File: src/rtl/neo_engine.sv
// Nonlinear Energy Operator engine: sweeps a 1-cycle-latency sample memory and
// streams psi[n] = x[n]^2 - x[n-1]*x[n+1] with spike flagging and counting.
module neo_engine #(
   parameter int N = 16,
   parameter int M = 32
) (
   input  logic                   Clk,
   input  logic                   reset,
   input  logic                   start,
   input  logic [2*N-1:0]         thresh,
   output logic [$clog2(M)-1:0]   raddr,
   input  logic [N-1:0]           rdata,
   output logic [2*N-1:0]         psi,
   output logic                   psi_valid,
   output logic                   spike,
   output logic [$clog2(M):0]     spike_count,
   output logic                   busy,
   output logic                   done
);

   localparam int AW = $clog2(M);

   localparam logic [1:0] IDLE   = 2'd0;
   localparam logic [1:0] FETCH  = 2'd1;
   localparam logic [1:0] DRAIN  = 2'd2;
   localparam logic [1:0] FINISH = 2'd3;

   localparam logic [AW-1:0] LAST_ADDR = AW'(M - 1);

   logic [1:0]      state_q, state_d;
   logic [AW-1:0]   raddr_q, raddr_d;
   logic            issue_q, issue_d;
   logic            rvalid_q, rvalid_d;
   logic [N-1:0]    x0_q, x0_d;
   logic [N-1:0]    x1_q, x1_d;
   logic [N-1:0]    x2_q, x2_d;
   logic [1:0]      fill_q, fill_d;
   logic            comp_q, comp_d;
   logic [2*N-1:0]  psi_q, psi_d;
   logic            psi_valid_q, psi_valid_d;
   logic            spike_q, spike_d;
   logic [AW:0]     cnt_q, cnt_d;
   logic            busy_q, busy_d;
   logic            done_q, done_d;

   // Operands widened to 2N bits; the exact result fits, so wrap-around
   // in the intermediate products cancels out in the difference.
   logic signed [2*N-1:0] x0_e, x1_e, x2_e, neo;
   logic                  over;

   always_comb begin
      x0_e = {{N{x0_q[N-1]}}, x0_q};
      x1_e = {{N{x1_q[N-1]}}, x1_q};
      x2_e = {{N{x2_q[N-1]}}, x2_q};
      neo  = x1_e * x1_e - x2_e * x0_e;
      over = neo > $signed(thresh);
   end

   always_comb begin
      // NOTE: every next-state signal gets a default first so no path leaves it unassigned (no latches).
      state_d     = state_q;
      raddr_d     = raddr_q;
      issue_d     = 1'b0;
      rvalid_d    = issue_q;
      x0_d        = x0_q;
      x1_d        = x1_q;
      x2_d        = x2_q;
      fill_d      = fill_q;
      comp_d      = 1'b0;
      psi_d       = psi_q;
      psi_valid_d = comp_q;
      spike_d     = 1'b0;
      cnt_d       = cnt_q;
      busy_d      = busy_q;
      done_d      = 1'b0;

      if (rvalid_q) begin
         x2_d   = x1_q;
         x1_d   = x0_q;
         x0_d   = rdata;
         comp_d = (fill_q >= 2'd2);
         if (fill_q != 2'd3) begin
            fill_d = fill_q + 2'd1;
         end
      end

      if (comp_q) begin
         psi_d   = neo;
         spike_d = over;
         if (over) begin
            cnt_d = cnt_q + 1'b1;
         end
      end

      case (state_q)
         IDLE: begin
            if (start) begin
               state_d = FETCH;
               raddr_d = '0;
               issue_d = 1'b1;
               busy_d  = 1'b1;
               cnt_d   = '0;
               x0_d    = '0;
               x1_d    = '0;
               x2_d    = '0;
               fill_d  = 2'd0;
            end
         end
         FETCH: begin
            raddr_d = raddr_q + AW'(1);
            issue_d = 1'b1;
            if (raddr_d == LAST_ADDR) begin
               state_d = DRAIN;
            end
         end
         DRAIN: begin
            // The last psi has just been registered once the compute strobe drops.
            if (psi_valid_q && !comp_q) begin
               state_d = FINISH;
               done_d  = 1'b1;
               busy_d  = 1'b0;
            end
         end
         FINISH: begin
            state_d = IDLE;
         end
         default: begin
            state_d = IDLE;
         end
      endcase
   end

   always_ff @(posedge Clk or posedge reset) begin
      if (reset) begin
         state_q     <= IDLE;
         raddr_q     <= '0;
         issue_q     <= 1'b0;
         rvalid_q    <= 1'b0;
         x0_q        <= '0;
         x1_q        <= '0;
         x2_q        <= '0;
         fill_q      <= 2'd0;
         comp_q      <= 1'b0;
         psi_q       <= '0;
         psi_valid_q <= 1'b0;
         spike_q     <= 1'b0;
         cnt_q       <= '0;
         busy_q      <= 1'b0;
         done_q      <= 1'b0;
      end else begin
         // NOTE: non-blocking assignments so every register samples pre-edge values.
         state_q     <= state_d;
         raddr_q     <= raddr_d;
         issue_q     <= issue_d;
         rvalid_q    <= rvalid_d;
         x0_q        <= x0_d;
         x1_q        <= x1_d;
         x2_q        <= x2_d;
         fill_q      <= fill_d;
         comp_q      <= comp_d;
         psi_q       <= psi_d;
         psi_valid_q <= psi_valid_d;
         spike_q     <= spike_d;
         cnt_q       <= cnt_d;
         busy_q      <= busy_d;
         done_q      <= done_d;
      end
   end

   assign raddr       = raddr_q;
   assign psi         = psi_q;
   assign psi_valid   = psi_valid_q;
   assign spike       = spike_q;
   assign spike_count = cnt_q;
   assign busy        = busy_q;
   assign done        = done_q;

endmodule

File: config.mk
export PLATFORM = ihp-sg13g2
export DESIGN_NAME = neo_engine
export DESIGN_NICKNAME = d
export VERILOG_FILES = /design/src/rtl/neo_engine.sv
export SDC_FILE = /design/constraint.sdc
export NUM_CORES = 2
export LEC_CHECK = 0
export BUFFER_PORTS_ARGS = -buffer_cell sg13g2_buf_4
export CORE_UTILIZATION = 55
export DETAILED_ROUTE_END_ITERATION = 6
export PLACE_DENSITY = 0.69
export SYNTH_ARGS = -nofsm -noshare
export SYNTH_HDL_FRONTEND = slang
export SYNTH_SLANG_ARGS = --single-unit
File: constraint.sdc
create_clock -name Clk -period 14.2 [get_ports Clk]
set_input_delay 0 -clock Clk [delete_from_list [all_inputs] [get_ports Clk]]
set_output_delay 0 -clock Clk [all_outputs]
set_load 0.05 [all_outputs]
======== Yosys cells after proc, flatten, opt, wreduce, memory -nomap -nowiden ========
Index checks and enable logic that the tools add are counted.
Widths: inputs -> output; s select.
operators by class
  add/subtract/negate cells ............... 4
  multiply operators ...................... 2
  reduce and logical (&&, ||, !) cells .... 8
  eq/ne operators ......................... 8
  $lt $le $gt $ge ......................... 2
  multiplexer cells ....................... 32
operator list
  operator             number
  $mux 16              9
  $mul 16x16->32       2
  $gt 32x32->1         1
  $sub 32x32->32       1
  $mux 6               4
  $mux 2               7
  $pmux 5 s2           1
  $ne 2x2->1 const B   4
  $pmux 2 s4           1
  $mux 1               7
  $add 6x1->6 const B  1
  $reduce_and 3->1     2
  $add 5x1->5 const B  1
  $eq 5x5->1 const B   1
  $mux 5               1
  $eq 2x2->1 const B   2
  $pmux 1 s2           2
  $reduce_bool 2->1    2
  $add 2x1->2 const B  1
  $eq 2x1->1 const B   1
  $ge 2x2->1 const B   1
  $logic_not 2->1      1
  $reduce_and 2->1     1
  $logic_and 1x1->1    1
  $logic_not 1->1      1
word-level totals
  register bits after elaboration ......... 102
  output and inout bits ................... 47
  logic and storage cells ................. 71
  input bits .............................. 51

======== Depth between registers and ports, before layout ========
  depth in word-level cells ............... 7
  gate-level depth with buffers ........... 48
  gate-level depth less buffers ........... 33

======== Least setup slack after synthesis ========
Ideal clock, no wire load.
  path type ............................... register to register
  start ................................... reg x0_q[8]
  end ..................................... reg cnt_q[5] (netlist: spike_count[5])
  period minus slack after synthesis ...... 4938 ps
  slack ................................... 9262 ps
  required time ........................... 14079 ps
  library setup time ...................... 121 ps
  arrival ................................. 4817 ps
  cell stages (with the launch flop) ...... 43
  path buffers ............................ 11
  cell sequence ........................... dfrbpq_1 -> buf_8 -> buf_8 -> buf_8 -> buf_4 -> buf_4 -> nand4_1 -> o21ai_1 -> xnor2_1 -> xnor2_1 -> xnor2_1 -> xor2_1 -> buf_1 -> mux2_1 -> o21ai_1 -> a21o_1 -> nor4_1 -> nor4_1 -> [... 7 more ...] -> buf_2 -> and4_1 -> o21ai_1 -> a21oi_1 -> o21ai_1 -> buf_4 -> xnor2_1 -> a221oi_1 -> a21oi_1 -> nor3_2 -> a22oi_1 -> a21o_1 -> a21o_1 -> a22oi_1 -> buf_8 -> inv_8 -> a21o_1 -> a21oi_2
on the way
  longest elaborated chain between the ends .. 7
ends and longest elaborated chain
  item                      line  text
  start: declaration        34    logic [N-1:0] x0_q, x0_d;
  start signal: assignment  139   x0_q <= '0;
  start signal: assignment  156   x0_q <= x0_d;
  $mul 16x16->32 *          55    neo = x1_e * x1_e - x2_e * x0_e;
  $sub 32x32->32 *          55
  $gt 32x32->1 *            56    over = neo > $signed(thresh);
  $mux 6 *                  90    if (over) begin
  $mux 6 *                  87    if (comp_q) begin
  $mux 6                    97    if (start) begin
  $mux 6 *                  95    case (state_q)
  via cnt_d[5]              42    logic [AW:0] cnt_q, cnt_d;
  end signal: assignment    164   cnt_q <= cnt_d;
  end: declaration          42
Mark *: on every way through the listed nets, which the timed path passes. The rest lies on a longest branch.
A chain may end at the register's enable or synchronous reset.

======== Worst setup path after layout ========
  start ................................... reg x1_q[10]
  end ..................................... reg cnt_q[3] (netlist: spike_count[3])
on the way
  longest elaborated chain between the ends .. 7
ends and longest elaborated chain
  item                      line  text
  start: declaration        35    logic [N-1:0] x1_q, x1_d;
  start signal: assignment  140   x1_q <= '0;
  start signal: assignment  157   x1_q <= x1_d;
  $mul 16x16->32 *          55
  $sub 32x32->32 *          55
  $gt 32x32->1 *            56
  $mux 6 *                  90
  $mux 6 *                  87
  $mux 6                    97
  $mux 6 *                  95
  via cnt_d[3]              42
Marks and branches as above.

==> impl_metrics.env <==
export IMPL_status="finished with violations"
export IMPL_violations="fanout limit"
export IMPL_place_area_sq_um=68440
export IMPL_cts_setup_buffers=0
export IMPL_finalInstanceArea_sq_um=69540
export IMPL_totalWireLength_um=183600
export IMPL_clk_pin_slew_worst_paths_ps=30
export IMPL_synth_distinct_cells=39
export IMPL_startpoint_type="flop"
export IMPL_rrSetupSlack_ps=6650
export IMPL_rr_worst_depth=36
export IMPL_synth_most_common_cell="xnor2_1"
export IMPL_clock_latency_ps=250
export IMPL_path_max_fanout=8
export IMPL_finalHoldViolations=0
export IMPL_yosysTopAreaCell="xnor2_1"
export IMPL_synth_top_area_share_pct=16.22
export IMPL_min_delay_path_class="input pin to async pin"
export IMPL_syn_area_sq_um=72480
export IMPL_period_share_pct=53.17
export IMPL_synth_seq_area_share_pct=6.895
export IMPL_drive_above_1_share_pct=2.640
export IMPL_crit_slowest_cell="xnor2_1"
export IMPL_routedWlPerCell_um=28.84
export IMPL_syn_nets=6622
export IMPL_dr_pass1_iters=5
export IMPL_drc=0
export IMPL_ios=98
export IMPL_overflow=0
export IMPL_synthTopCellsByArea="xnor2_1, o21ai_1, nand2_1"
export IMPL_final_core_util_pct=53.44
export IMPL_antenna_found_initial=1
export IMPL_relSlewSlack_pct=66.61
export IMPL_cts_resized_gates=0
export IMPL_maxSlewViolCount=0
export IMPL_grt_pass1_wl_um=276000
export IMPL_design_core_area_sq_um=130100
export IMPL_fmax_ghz=0.1324
export IMPL_clock_sinks=102
export IMPL_fin_skew_ps=16.47
export IMPL_fin_setup_tns_ps=0
export IMPL_synthesis_instances=6571
export IMPL_path_class="flop to flop"
export IMPL_via_count=44997
export IMPL_final_setup_viol_count=0
export IMPL_cts_tree="built"
export IMPL_dieArea_sq_um=158400
export IMPL_row_count=95
export IMPL_cap_viol_max_count=0
export IMPL_synth_main_ff_cell="dfrbpq_1"
export IMPL_syn2layout_area_growth_pct=-4.048
export IMPL_required_ps=14300
export IMPL_cp_slowest_stage_delay_ps=440
export IMPL_fillerInstances=8043
export IMPL_initial_utilization_pct=55.69
export IMPL_cts_root_buffer="buf_16"
export IMPL_yosys_warnings=1
export IMPL_die_w_um=398.0
export IMPL_drt_iter0_drc=3831
export IMPL_worst_pin_slew_ps=837.2
export IMPL_reg2reg_to="spike_count[3]"
export IMPL_syn_area_per_cell_sq_um=11.03
export IMPL_portBuffers=97
export IMPL_gp_congestion=0.5692
export IMPL_diodes=0
export IMPL_cts_buffers=17
export IMPL_grtUsageTotal_pct=14.56
export IMPL_cp_startpoint="x1_q[10]"
export IMPL_htreeDepth=4
export IMPL_nets=6407
export IMPL_die_h_um=398.0
export IMPL_min_period_ps=7551
export IMPL_vias_per_cell=7.071
export IMPL_tapCellCount=0
export IMPL_rsz0062_at_grt="false"
export IMPL_cp_arrival_ps=7650
export IMPL_synthTopCellsByCount="xnor2_1, nand2_1, o21ai_1"
export IMPL_dp_hpwl_um=156200
export IMPL_synth_seq_cells=102
export IMPL_grt_pass1_vias=40504
export IMPL_clockBufferDepth=2
export IMPL_drv_fanout=1
export IMPL_r2r_start="x1_q[10]"
export IMPL_ant_nets=0
export IMPL_critPathCaptureType="flop"
export IMPL_grt_max_degree=17
-- flip-flops by register name (all words and copies together), names as in the netlist --
signal,count
rvalid_q,1
x2_q,16
state_q,2
spike_count,6
issue_q,1
busy,1
comp_q,1
psi_valid,1
x1_q,16
done,1
spike,1
raddr,5
fill_q,2
x0_q,16
psi,32
-- how the worst max path moves through the flow --
stage / endpoint / slack, ps / depth (start not counted)
6_report: spike_count[3] / 6650 / 36
3_3_place_gp: spike_count[3] / 6900 / 36
5_1_grt: spike_count[0] / 6120 / 35
2_1_floorplan: spike_count[5] / 9260 / 42
4_1_cts: spike_count[3] / 6830 / 36
3_5_place_dp: spike_count[3] / 6820 / 36
-- critical path, delay by kind of cell, from the launching register on --
kind                      cells  cell delay (ps)
DFF                           1              260
AOI/OAI and AO/OA            16             2800
and+or+nand+nor               9             1640
xor gates and xnor gates      7             1960
buffers and inverters         4              750
-- cell families (layout without fill, tap and decap cells) --
kind of cell	count (synthesis)	after routing	share of synthesized area [%]
buffers and inverters	976	769	13.42
flip-flops	102	102	6.895
AO/OA/AOI/OAI	1712	1712	23.94
multiplexers	109	109	2.729
AND/OR/NAND/NOR	2584	2584	31.22
XOR/XNOR	1088	1088	21.79
-- metrics by stage --
stage          worst slack [ps]  hold WS, ps  instances
2_1_floorplan              9262        117.6       6571
5_1_grt                    6124        6.521       6364
6_report                   6649        121.0       6364
3_5_place_dp               6825        191.6       6320
4_1_cts                    6830        3.831       6364
3_3_place_gp               6898        189.4       6320
-- layer usage --
layer   wire (um)  share of wire (%)  GRT usage [%]
Metal4      20360                 11          1.735
Metal2      84500                 46          35.40
Metal3      78120                 43          22.44
Metal5        576               0.31        0.05787
-- timing repair --
action,in CTS,in global routing
hold buffers,17,0
endpoints found under the hold margin,17,0
setup endpoints to repair,0,0
-- layout by cell type (no fill, tap or decap), drive strengths merged, types with 102 or more instances in the layout --
| master | instances |
|---|---|
| xnor2 | 810 |
| a22oi | 230 |
| and2 | 160 |
| inv | 178 |
| mux2 | 109 |
| dfrbpq | 102 |
| or2 | 134 |
| a21o | 212 |
| xor2 | 278 |
| o21ai | 669 |
| buf | 574 |
| a21oi | 489 |
| nand4 | 147 |
| nand2 | 775 |
| nand2b | 150 |
| nor2 | 515 |
| a221oi | 112 |
| nand3 | 204 |
| nor3 | 122 |
-- area by class of cell --
type	instances	area (sq um)	area share, %
clock buffers	17	771.1	1.109
clock inverters	10	54.43	0.07827
inverters	168	945.3	1.359
multi-input cells	5493	57750	83.04
flip-flops and latches	102	4997	7.185
repair buffers	574	5024	7.224
Power is left out: the tool's default activity adds up to more than one toggle a clock period on the data nets, which glitch-free logic cannot reach.
